**config.mk**
```make
export PLATFORM = asap7
export DESIGN_NAME = jtag_er1_dr
export DESIGN_NICKNAME = d
export VERILOG_FILES = /design/src/rtl/jtag_er1_dr.sv
export SDC_FILE = /design/constraint.sdc
export NUM_CORES = 1
export LEC_CHECK = 0
export CORE_ASPECT_RATIO = 0.9
export CORE_MARGIN = 1.2
export CORE_UTILIZATION = 25
export CORNER = BC
export DETAILED_ROUTE_END_ITERATION = 10
export DONT_BUFFER_PORTS = 1
export MAX_ROUTING_LAYER = M5
export PLACE_DENSITY = 0.51
export SLEW_MARGIN = 20
export SYNTH_ARGS = -nofsm -noshare
export SYNTH_HDL_FRONTEND = slang
export SYNTH_SLANG_ARGS = --single-unit
```
**constraint.sdc**
```tcl
# times in ps, capacitances in fF
create_clock -name jtck -period 260 [get_ports jtck]
set_clock_uncertainty 10 [all_clocks]
set_input_delay 39 -clock jtck [delete_from_list [all_inputs] [get_ports jtck]]
set_output_delay 39 -clock jtck [all_outputs]
set_load 1 [all_outputs]
```
**src/rtl/jtag_er1_dr.sv**
```systemverilog
// ER1 user data register in the JTCK domain: captures status, shifts TDI/TDO, validates scan length on update.
// Optional JTAG_ER1_PARITY_EN: one extra odd-parity bit is shifted last and checked before accepting.
module jtag_er1_dr #(
  parameter int DR_WIDTH  = 16,
  parameter int CNT_WIDTH = 8
) (
  input  logic                 jtck,
  input  logic                 jrstn,
  input  logic                 jce1,
  input  logic                 jshift,
  input  logic                 jupdate,
  input  logic                 jtdi,
  output logic                 jtdo1,
  output logic [DR_WIDTH-1:0]  data_out,
  output logic                 data_valid,
  output logic [CNT_WIDTH-1:0] good_cnt,
  output logic [CNT_WIDTH-1:0] err_cnt,
  output logic                 len_err
);

`ifdef JTAG_ER1_PARITY_EN
  localparam int SR_W = DR_WIDTH + 1;
`else
  localparam int SR_W = DR_WIDTH;
`endif
  localparam int BC_W = $clog2(SR_W) + 2;
  localparam logic [BC_W-1:0] BC_MAX = '1;
  localparam logic [BC_W-1:0] BC_LEN = BC_W'(SR_W);

  logic [SR_W-1:0]      sr_q, sr_d;
  logic [BC_W-1:0]      bit_cnt_q, bit_cnt_d;
  logic                 armed_q, armed_d;
  logic [DR_WIDTH-1:0]  data_q, data_d;
  logic                 dv_q, dv_d;
  logic [CNT_WIDTH-1:0] good_q, good_d;
  logic [CNT_WIDTH-1:0] err_q, err_d;
  logic                 len_err_q, len_err_d;

  logic            capture, shift, update, accept;
  logic [SR_W-1:0] status;

  assign capture = jce1 & ~jshift;
  assign shift   = jce1 & jshift;
  assign update  = jupdate & armed_q;

  // Status word read back by drscan; needs DR_WIDTH >= 9 and CNT_WIDTH >= 4.
  always_comb begin
    status      = '0;
    status[3:0] = err_q[3:0];
    status[7:4] = good_q[3:0];
    status[8]   = len_err_q;
`ifdef JTAG_ER1_PARITY_EN
    status[DR_WIDTH] = 1'b1;
`endif
  end

`ifdef JTAG_ER1_PARITY_EN
  assign accept = (bit_cnt_q == BC_LEN) & (^sr_q);
`else
  assign accept = (bit_cnt_q == BC_LEN);
`endif

  always_comb begin
    sr_d      = sr_q;
    bit_cnt_d = bit_cnt_q;
    armed_d   = armed_q;
    data_d    = data_q;
    dv_d      = 1'b0;
    good_d    = good_q;
    err_d     = err_q;
    len_err_d = len_err_q;

    if (update) begin
      armed_d = 1'b0;
      if (accept) begin
        data_d    = sr_q[DR_WIDTH-1:0];
        dv_d      = 1'b1;
        good_d    = good_q + CNT_WIDTH'(1);
        len_err_d = 1'b0;
      end else begin
        err_d     = err_q + CNT_WIDTH'(1);
        len_err_d = 1'b1;
      end
    end

    if (capture) begin
      sr_d      = status;
      bit_cnt_d = '0;
      armed_d   = 1'b1;
    end else if (shift) begin
      sr_d = {jtdi, sr_q[SR_W-1:1]};
      if (bit_cnt_q != BC_MAX) bit_cnt_d = bit_cnt_q + BC_W'(1);
    end
  end

  always_ff @(posedge jtck or negedge jrstn) begin
    if (!jrstn) begin
      sr_q      <= '0;
      bit_cnt_q <= '0;
      armed_q   <= 1'b0;
      data_q    <= '0;
      dv_q      <= 1'b0;
      good_q    <= '0;
      err_q     <= '0;
      len_err_q <= 1'b0;
    end else begin
      sr_q      <= sr_d;
      bit_cnt_q <= bit_cnt_d;
      armed_q   <= armed_d;
      data_q    <= data_d;
      dv_q      <= dv_d;
      good_q    <= good_d;
      err_q     <= err_d;
      len_err_q <= len_err_d;
    end
  end

  // LSB straight from the register so the TAP can sample it on the falling edge.
  assign jtdo1      = sr_q[0];
  assign data_out   = data_q;
  assign data_valid = dv_q;
  assign good_cnt   = good_q;
  assign err_cnt    = err_q;
  assign len_err    = len_err_q;

endmodule

```
Word level (Yosys, flattened, before mapping). Cells that the tools add are included.

Register bits: 57. Word-level logic and storage cells: 34.

$add $sub $neg: 3. Equality and inequality tests: 2. Muxes and demuxes: 10. Bitwise operators: 5. Reductions and logical operators: 6.

Operators by type and width (number): $mux W16 (2); $mux W6 (3); $add A8 B1 Y8 const B (2); $add A6 B1 Y6 const B (1); $eq A6 B5 Y1 const B (1); $ne A6 B6 Y1 const B (1); $reduce_and A2 Y1 (3); $reduce_bool A2 Y1 (3); $mux W1 (5); $and A1 B1 Y1 (3); $not A1 Y1 (2).

Depth between registers and ports, before layout. Gate-level depths: netlist (run 1).

Word-level depth: 4. Gate-level depth with buffers: 6. Mapped depth without buffers: 4.

Least setup slack after synthesis (run 1). OpenSTA, ideal clock, no wires.

Path kind: reg2reg. Start: reg bit_cnt_q[0]. End: reg good_q[3], in the netlist good_cnt[3]. Setup time: 15.4 ps. Arrival time: 167.9 ps. Data required time: 234.6 ps. Slack: 66.7 ps. Stages on the path, launching flop included: 6. Buffers on the path: 1. Cell sequence: DFFASRHQNx1 -> AND4x1 -> AND5x2 -> BUFx6f -> AND2x2 -> XNOR2x1.

Cells in the longest elaborated chain, start to end: 2.

Ends and longest elaborated chain: start: declaration (RTL line 31) `logic [BC_W-1:0] bit_cnt_q, bit_cnt_d;`; start signal: assignment (RTL line 108) `bit_cnt_q <= bit_cnt_d;`; $eq A6 B5 Y1 (RTL line 60) `assign accept = (bit_cnt_q == BC_LEN);`; $reduce_and A2 Y1 (no line); end signal: assignment (RTL line 112) `good_q <= good_d;`; end: declaration (RTL line 35) `logic [CNT_WIDTH-1:0] good_q, good_d;`.

No other way between the ends. A chain may end at the register's enable or synchronous reset.

Worst setup path in the final report (run 1).
Start: reg bit_cnt_q[0]. End: reg data_q[13], in the netlist data_out[13].

Cells in the longest elaborated chain, start to end: 2.

Ends and longest elaborated chain: $eq A6 B5 Y1 (RTL line 60); $reduce_and A2 Y1 (no line); end signal: assignment (RTL line 110) `data_q <= data_d;`; end: declaration (RTL line 33) `logic [DR_WIDTH-1:0] data_q, data_d;`.

No other way between the ends.

==> results of run 1 <==
cells by family after synthesis:
logic type	Yosys count	share of synthesized area, %
and+or+nand+nor	69	16.3
xor gates and xnor gates	12	4.94
buffers and inverters	64	9.07
DFF	57	54.7
other	1	0.111
AOI/OAI and AO/OA	55	14.9
worst register-to-register path: stages (launching register included):
cell and delay (ps):
DFFASRHQNx1 58, AND4x1 31, AND5x2 40, BUFx3 35
OA21x2 36
Yosys cell counts, types with 3 or more instances:
| master | count |
|---|---|
| AOI21x1 | 3 |
| OR3x1 | 14 |
| INVx1 | 53 |
| OR4x1 | 5 |
| OA21x2 | 17 |
| AO21x1 | 11 |
| OA211x2 | 11 |
| OAI21x1 | 11 |
| DFFASRHQNx1 | 57 |
| NAND2x1 | 29 |
| BUFx2 | 7 |
| AND4x1 | 5 |
| XNOR2x2 | 10 |
| AND3x1 | 7 |
| AND2x2 | 3 |
stage by stage:
step                      area (um^2)  setup WS, ps  hold slack, ps  std cells  utilization, %
after floorplan                  42.0          66.7            12.1        314               -
after global placement           43.4          45.5            20.0        391            28.4
after detailed placement         43.4          43.5            20.3        391            28.4
after CTS                        45.5          40.8          0.0411        414            29.7
after global routing             45.5          32.7            1.14        415            29.8
final                            45.5          37.2            3.31        415            29.8
layout make-up:
type / instances / area [um^2] / area share (%)
tie: 57 / 2.49 / 5.48
sequential: 57 / 21.6 / 47.5
timing repair buffer: 10 / 0.758 / 1.67
multi-input combinational: 136 / 14.3 / 31.4
clock buffer: 9 / 0.919 / 2.02
tap: 86 / 2.51 / 5.51
clock inverter: 7 / 0.642 / 1.41
inverter: 53 / 2.32 / 5.09
final timing paths:
kind	startpoint	end	depth (start not counted)
min	jce1	sr_q[14]$_DFFE_PN0P_	2
max in group asynchronous	jrstn	good_cnt[7]$_DFFE_PN0P_	1
min in group asynchronous	jrstn	bit_cnt_q[4]$_DFFE_PN0P_	1
max reg2reg	bit_cnt_q[0]$_DFFE_PN0P_	data_out[13]$_DFFE_PN0P_	4
max	bit_cnt_q[0]$_DFFE_PN0P_	data_out[13]$_DFFE_PN0P_	4
min reg2reg	len_err$_DFFE_PN0P_	len_err$_DFFE_PN0P_	1
power by group:
group          internal, W  switching, W
registers         0.000287     0.0000355
clock network     0.000101      0.000148
logic            0.0000674     0.0000699
total             0.000456      0.000253
flip-flops by register name, indices dropped and copies added (netlist names):
signal	flops
armed_q	1
bit_cnt_q	6
data_out	16
data_valid	1
err_cnt	8
good_cnt	8
len_err	1
sr_q	16
layer usage:
metal / track usage (%) / vias to the layer above
M1: - / 898
M2: 9.25 / 1364
M3: 7.65 / 96
M4: 2.85 / 30
M5: 1.64 / 0
M6: - / 0
M7: - / -
cells in the final DEF, fill, tap and decap left out, types with 8 or more instances in the layout:
cell         instances
OR3x1               14
XNOR2x2             10
TIEHIx1             57
BUFx2                8
DFFASRHQNx1         57
AO21x1              11
NAND2x1             29
INVx1               53
BUFx4                9
OA21x2              17
OA211x2             11
OAI21x1             11
==> qor.yml, run 1 <==
dr_wl_m4_um: 72
place.gp.congestion: 0.554
numPortBuffers: 0
fillers: 716
clkTransAtPathRegs_ps: 18
start_util_pct: 25.8
setup_viol: 0
arrival_ps: 247
yosysTopAreaCell: "DFFASRHQNx1"
route.detailed.drc: 0
cts-htree-levels: 3
cts_root_buf: "BUFx4"
grt_pass1_wl_um: 1180
layout-area-overhead-vs-synth_pct: 15.2
syn_area_um2: 39.5
wl_per_cell_um: 1.82
rsz0062_at_grt: "no"
max_slew_margin_pct: 36.7
grt_pass1_vias: 2155
vias: 2388
num-nets-final: 330
wirelength_um: 755
core-area_um2: 153
slowest_stage: "DFFASRHQNx1"
cp_max_fo: 26
cts_setup_buffers: 0
hp-class: "in -> reg"
status: "completed"
slew_violations: 0
ctsHoldBuffers: 7
cts_sinks: 57
synth_cells: 258
p_per_area_nw_per_um2: 15600
syn_area_per_cell_um2: 0.153
cellLeakagePower_nw: 20.8
power_w: 0.000709
drt_pass1_iterations: 4
clockBufferDepth: 2
dpl.hpwl_um: 523
fin_tns_setup_ps: 0
ant_nets: 0
period_share_pct: 85.7
avgViaCountPerCell: 5.75
drt-m2-wl_um: 309
numCtsBuffers: 9
cpPeakStageDelay_ps: 58
std_cell_rows: 43
grt_max_degree: 58
ys_ff_latch: 57
cts_tree: "done"
route.m3.wl_um: 340
overflow: 0
fin_crit_ps: 223
highest_layer: "M5"
crit_chain: "AND4x1 > AND5x2 > BUFx3 > OA21x2"
async_reset_ff_share_pct: 100
dieArea_um2: 224
diodes: 0
ys_seq_area_share_pct: 54.7
grt.total_usage_pct: 5.62
critical_path.top_delay_family: "simple AND/OR/NAND/NOR gates"
yosysUniqueCellTypes: 26
synth_top_area_share_pct: 54.7
pin_count: 41
reg2reg_slack_ps: 37
cp-end-kind: "register"
ys.flop_type: "DFFASRHQNx1"
fmax_mhz: 4490
irDropWorstVdd_uv: 3700
critPathRequiredTime_ps: 284
drtIter0Drc: 58
worst_pin_slew_ps: 203
die_w_um: 15.7
die_y_um: 14.3
layout-drive-gt1-share_pct: 21.3
final-hold-violation-count: 0
max_cap_violations: 0
yosysWarnings: 1
cts-resized-gates: 0
crit_type: "reg -> reg"
worst-path-buf-inv: 1
synth_area_leaders: "DFFASRHQNx1 (55%), NAND2x1 (6.4%), INVx1 (5.9%)"
clk_latency_ps: 46
worst_setup_path_start_kind: "register"
Note: power is estimated with default switching activity, not from simulation.
==> inputs of run 2 (changes only) <==
--- a/config.mk
+++ b/config.mk
@@ -12,7 +12,7 @@
 export DETAILED_ROUTE_END_ITERATION = 10
 export DONT_BUFFER_PORTS = 1
 export MAX_ROUTING_LAYER = M5
-export PLACE_DENSITY = 0.51
+export PLACE_DENSITY = 0.38
 export SLEW_MARGIN = 20
 export SYNTH_ARGS = -nofsm -noshare
 export SYNTH_HDL_FRONTEND = slang
==> constraint.sdc (replaced) <==
# times in ps, capacitances in fF
create_clock -name jtck -period 260 [get_ports jtck]
set_clock_uncertainty 10 [all_clocks]
set_input_delay 39 -clock jtck [delete_from_list [all_inputs] [get_ports jtck]]
set_output_delay 39 -clock jtck [all_outputs]
set_load 2 [all_outputs]
==> qor.yml, run 2 (synthesis gave the netlist of run 1 again) <==
multiInputGateArea_um2: 14.3
cts_setup_buffers: 0
cp_max_fo: 28
numPortBuffers: 0
wirelength_um: 781
irDropWorstVdd_uv: 4270
cts_tree: "done"
clockBufferDepth: 2
worst_setup_path_start_kind: "register"
overflow: 0
hp-class: "in -> reg"
status: "completed"
cpPeakStageDelay_ps: 58
critical_path.top_delay_family: "simple AND/OR/NAND/NOR gates"
cp-end-kind: "register"
die_w_um: 15.7
slew_violations: 0
startpoint: "bit_cnt_q[0]$_DFFE_PN0P_"
max_slew_margin_pct: 39.5
drtIter0Drc: 51
critPathRequiredTime_ps: 283
dpl.hpwl_um: 516
layout-area-overhead-vs-synth_pct: 15.9
hold_ws_ps: 3.07
worst_pin_slew_ps: 193
route.detailed.drc: 0
cellLeakagePower_nw: 21.1
clkTransAtPathRegs_ps: 14
period_share_pct: 86.1
fillers: 740
dieArea_um2: 224
fin_tns_setup_ps: 0
start_util_pct: 25.8
r2r_start: "bit_cnt_q[0]$_DFFE_PN0P_"
worst-path-buf-inv: 1
final_util_pct: 30.0
p_per_area_nw_per_um2: 16700
grt_pass1_vias: 2190
wl_per_cell_um: 1.89
ctsHoldBuffers: 7
seq_area_um2: 21.6
min_from: "jupdate"
place.gp.congestion: 0.576
rsz0062_at_grt: "no"
mostFrequentLayoutCells: "DFFASRHQNx1 (57), TIEHIx1 (57), INVx1 (53), NAND2x1 (29), OA21x2 (17)"
vias: 2419
fin_ws_ps: 36.0
final-hold-violation-count: 0
cts_sinks: 57
drt_pass1_iterations: 2
slowest_stage: "DFFASRHQNx1"
grt_max_degree: 58
layout-drive-gt1-share_pct: 21.0
std_cell_rows: 43
ant_nets: 0
diodes: 0
arrival_ps: 247
cts_root_buf: "BUFx4"
grt.total_usage_pct: 5.81
die_y_um: 14.3
cts-htree-levels: 3
clk_latency_ps: 46
pin_count: 41
fmax_mhz: 4470
cts-resized-gates: 0
grt_pass1_wl_um: 1210
crit_chain: "AND4x1 > AND5x2 > BUFx3 > OA21x2"
fin_crit_ps: 224
num-nets-final: 329
crit_type: "reg -> reg"
avgViaCountPerCell: 5.84
numCtsBuffers: 9
max_cap_violations: 0
preCtsSetupSlack_ps: 44.0
core-area_um2: 153
setup_viol: 0
run 2: worst paths after layout:
path	endpoint	slack (ps)	cells past startpoint
worst max-delay path	data_out[6]$_DFFE_PN0P_	36	4
worst min-delay path	armed_q$_DFFE_PN0P_	3	3
worst max register to register	data_out[6]$_DFFE_PN0P_	36	4
worst min register to register	len_err$_DFFE_PN0P_	30	1
max in group asynchronous	data_out[7]$_DFFE_PN0P_	182	1
min in group asynchronous	bit_cnt_q[5]$_DFFE_PN0P_	24	1
run 2: final cells by class:
cell class	instances	area share [%]
Multi-Input combinational cell	136	31.2
Tie cell	57	5.44
Inverter	53	5.06
Clock buffer	13	3.66
Timing Repair Buffer	9	1.50
Sequential cell	57	47.2
Tap cell	86	5.47
Clock inverter	3	0.541
run 2: worst reg2reg max path, stage by stage, from the launching register on:
cell         delay [ps]
DFFASRHQNx1          58
AND4x1               32
AND5x2               36
BUFx3                32
OA21x2               43
run 2: layer usage:
metal  global-route usage, %  wire length [um]
M2                      10.1               332
M7                         -                 0
M3                      7.74               341
M5                      2.18                41
M6                         -                 0
M4                      2.15                65
run 2: report_power, final:
part	internal [W]	leakage, nW	switching, W
Clock	0.000166	1.55	0.000130
Sequential	0.000288	6.27	0.0000350
Combinational	0.0000673	13.3	0.0000805
Total	0.000521	21.1	0.000245
run 2: through the flow:
stage                     total power [W]  area (um^2)  instances
final                            0.000766         45.8        414
after global routing             0.000799         45.8        414
after global placement           0.000466         43.4        391
after detailed placement         0.000467         43.4        391
after CTS                        0.000778         45.8        414
after floorplan                  0.000454         42.0        314
==> inputs of run 3 (changes only) <==
--- a/config.mk
+++ b/config.mk
@@ -12,7 +12,7 @@
 export DETAILED_ROUTE_END_ITERATION = 10
 export DONT_BUFFER_PORTS = 1
 export MAX_ROUTING_LAYER = M5
-export PLACE_DENSITY = 0.38
+export PLACE_DENSITY = 0.39
 export SLEW_MARGIN = 20
 export SYNTH_ARGS = -nofsm -noshare
 export SYNTH_HDL_FRONTEND = slang
==> constraint.sdc (replaced) <==
# times in ps, capacitances in fF
create_clock -name jtck -period 206 [get_ports jtck]
set_clock_uncertainty 10 [all_clocks]
set_input_delay 30.9 -clock jtck [delete_from_list [all_inputs] [get_ports jtck]]
set_output_delay 30.9 -clock jtck [all_outputs]
set_load 2 [all_outputs]
==> qor.yml, run 3 (synthesis gave the netlist of run 1 again) <==
status: "completed"
numPortBuffers: 0
wl_per_cell_um: 1.83
fin_crit_ps: 189
layout-area-overhead-vs-synth_pct: 18.8
period_share_pct: 91.9
dieArea_um2: 224
clk_latency_ps: 46
fin_tns_setup_ps: 0
switching_share_pct: 32.4
critical_path.top_delay_family: "simple AND/OR/NAND/NOR gates"
r2r_cells: 5
cp-end-kind: "register"
cts-resized-gates: 0
grt_pass1_vias: 2229
drtIter0Drc: 50
mostFrequentLayoutCells: "DFFASRHQNx1 (57), TIEHIx1 (57), INVx1 (53), NAND2x1 (29), OA21x2 (17)"
die_y_um: 14.3
std_cell_rows: 43
layout-drive-gt1-share_pct: 24.3
overflow: 0
seq_area_um2: 21.6
cts-htree-levels: 3
ant_nets: 0
intPower_w: 0.000655
m3_usage_pct: 8.14
fillers: 741
vias: 2416
grt_pass1_wl_um: 1230
pwr-share-comb_pct: 21.9
critPathRequiredTime_ps: 228
pin_count: 41
grt_use_m4_pct: 2.08
worst_pin_slew_ps: 189
rsz0062_at_grt: "no"
numCtsBuffers: 9
crit_cells: 5
die_w_um: 15.7
route.detailed.drc: 0
top_usage_layer: "M2"
cts_root_buf: "BUFx4"
p_sw_w: 0.000314
clkPwrFrac_pct: 37.1
seqPwrFrac_pct: 41.0
wirelength_um: 784
use_m2_pct: 9.99
slew_violations: 0
crit_chain: "AND4x1 > AND5x2 > BUFx3 > AND2x2 > XNOR2x1"
diodes: 0
cts_setup_buffers: 0
setup_viol: 0
ctsHoldBuffers: 11
crit_type: "reg -> reg"
num-nets-final: 343
cellLeakagePower_nw: 22.3
place.gp.congestion: 0.533
p_per_area_nw_per_um2: 20600
multiInputGateArea_um2: 14.3
cts_sinks: 57
max_slew_margin_pct: 41.1
reg2reg_slack_ps: 17
drt_pass1_iterations: 3
worst-path-buf-inv: 1
grt.total_usage_pct: 5.84
clkTransAtPathRegs_ps: 15
startpoint: "bit_cnt_q[1]$_DFFE_PN0P_"
fmax_mhz: 5280
max_cap_violations: 0
dpl.hpwl_um: 527
clockBufferDepth: 2
irDropWorstVdd_uv: 5730
core-area_um2: 153
avgViaCountPerCell: 5.64
grt_max_degree: 58
crit-reg2reg-capture: "good_cnt[3]$_DFFE_PN0P_"
worst_setup_path_start_kind: "register"
endpoint: "good_cnt[3]$_DFFE_PN0P_"
cts_tree: "done"
arrival_ps: 212
cpPeakStageDelay_ps: 43
cp_max_fo: 9
slowest_stage: "DFFASRHQNx1"
preCtsSetupSlack_ps: 17.3
hp-class: "in -> reg"
r2r_start: "bit_cnt_q[1]$_DFFE_PN0P_"
start_util_pct: 25.8
final-hold-violation-count: 0
fin_ws_ps: 16.6
-- run 3: changes by cell type in the layout (fill, tap and decap cells not counted) --
cell and change:
BUFx6f +1, BUFx2 +6, INVx5 +1, INVx4 -1, BUFx8 -1, BUFx3 +8
-- run 3: power by group through the flow --
| stage | clock network, W | registers, W | logic [W] |
|---|---|---|---|
| after floorplan | 0 | 0.000409 | 0.000164 |
| final | 0.000359 | 0.000397 | 0.000212 |
| after global placement | 0 | 0.000406 | 0.000198 |
| after detailed placement | 0 | 0.000406 | 0.000198 |
| after global routing | 0.000381 | 0.000401 | 0.000226 |
| after CTS | 0.000369 | 0.000398 | 0.000216 |
-- run 3: worst min path at each step --
stage                     startpoint                  endpoint  slack (ps)  cells past startpoint
after global routing         jupdate   good_cnt[4]$_DFFE_PN0P_           2                      3
final                        jupdate    err_cnt[2]$_DFFE_PN0P_           3                      4
after floorplan                jrstn       armed_q$_DFFE_PN0P_           4                      0
after CTS                     jshift  bit_cnt_q[0]$_DFFE_PN0P_         0.1                      2
after global placement         jrstn   data_out[4]$_DFFE_PN0P_           9                      0
after detailed placement       jrstn   data_out[5]$_DFFE_PN0P_          10                      0
-- run 3: metal layers --
layer | vias to the layer above | share of wire [%] | wire length [um]
M1 | 924 | - | -
M2 | 1342 | 42 | 326
M3 | 116 | 46 | 358
M4 | 34 | 7.9 | 62
M5 | 0 | 4.7 | 37
M6 | 0 | 0 | 0
M7 | - | 0 | 0
-- run 3: cell type report --
class / instances / share of cell area [%]
Sequential cell: 57 / 46.0
Clock buffer: 13 / 3.35
Tie cell: 57 / 5.31
Tap cell: 86 / 5.34
Clock inverter: 3 / 0.559
Multi-Input combinational cell: 136 / 30.4
Inverter: 53 / 4.94
Timing Repair Buffer: 23 / 4.04
-- run 3: worst register-to-register path, stage delays in order (launching register included) --
cell and delay [ps]:
DFFASRHQNx1 43, AND4x1 28, AND5x2 37, BUFx3 24, AND2x2 19, XNOR2x1 15
-- run 3: through the flow --
step | hold slack, ps | std cells | utilization [%] | instance area, um^2 | power, W
2_1_floorplan | 4.00 | 314 | - | 42.0 | 0.000573
3_3_place_gp | 8.77 | 400 | 28.9 | 44.2 | 0.000604
3_5_place_dp | 10.2 | 400 | 28.9 | 44.2 | 0.000603
4_1_cts | 0.121 | 427 | 30.6 | 46.9 | 0.000983
5_1_grt | 1.65 | 428 | 30.7 | 46.9 | 0.00101
6_report | 3.18 | 428 | 30.7 | 46.9 | 0.000969
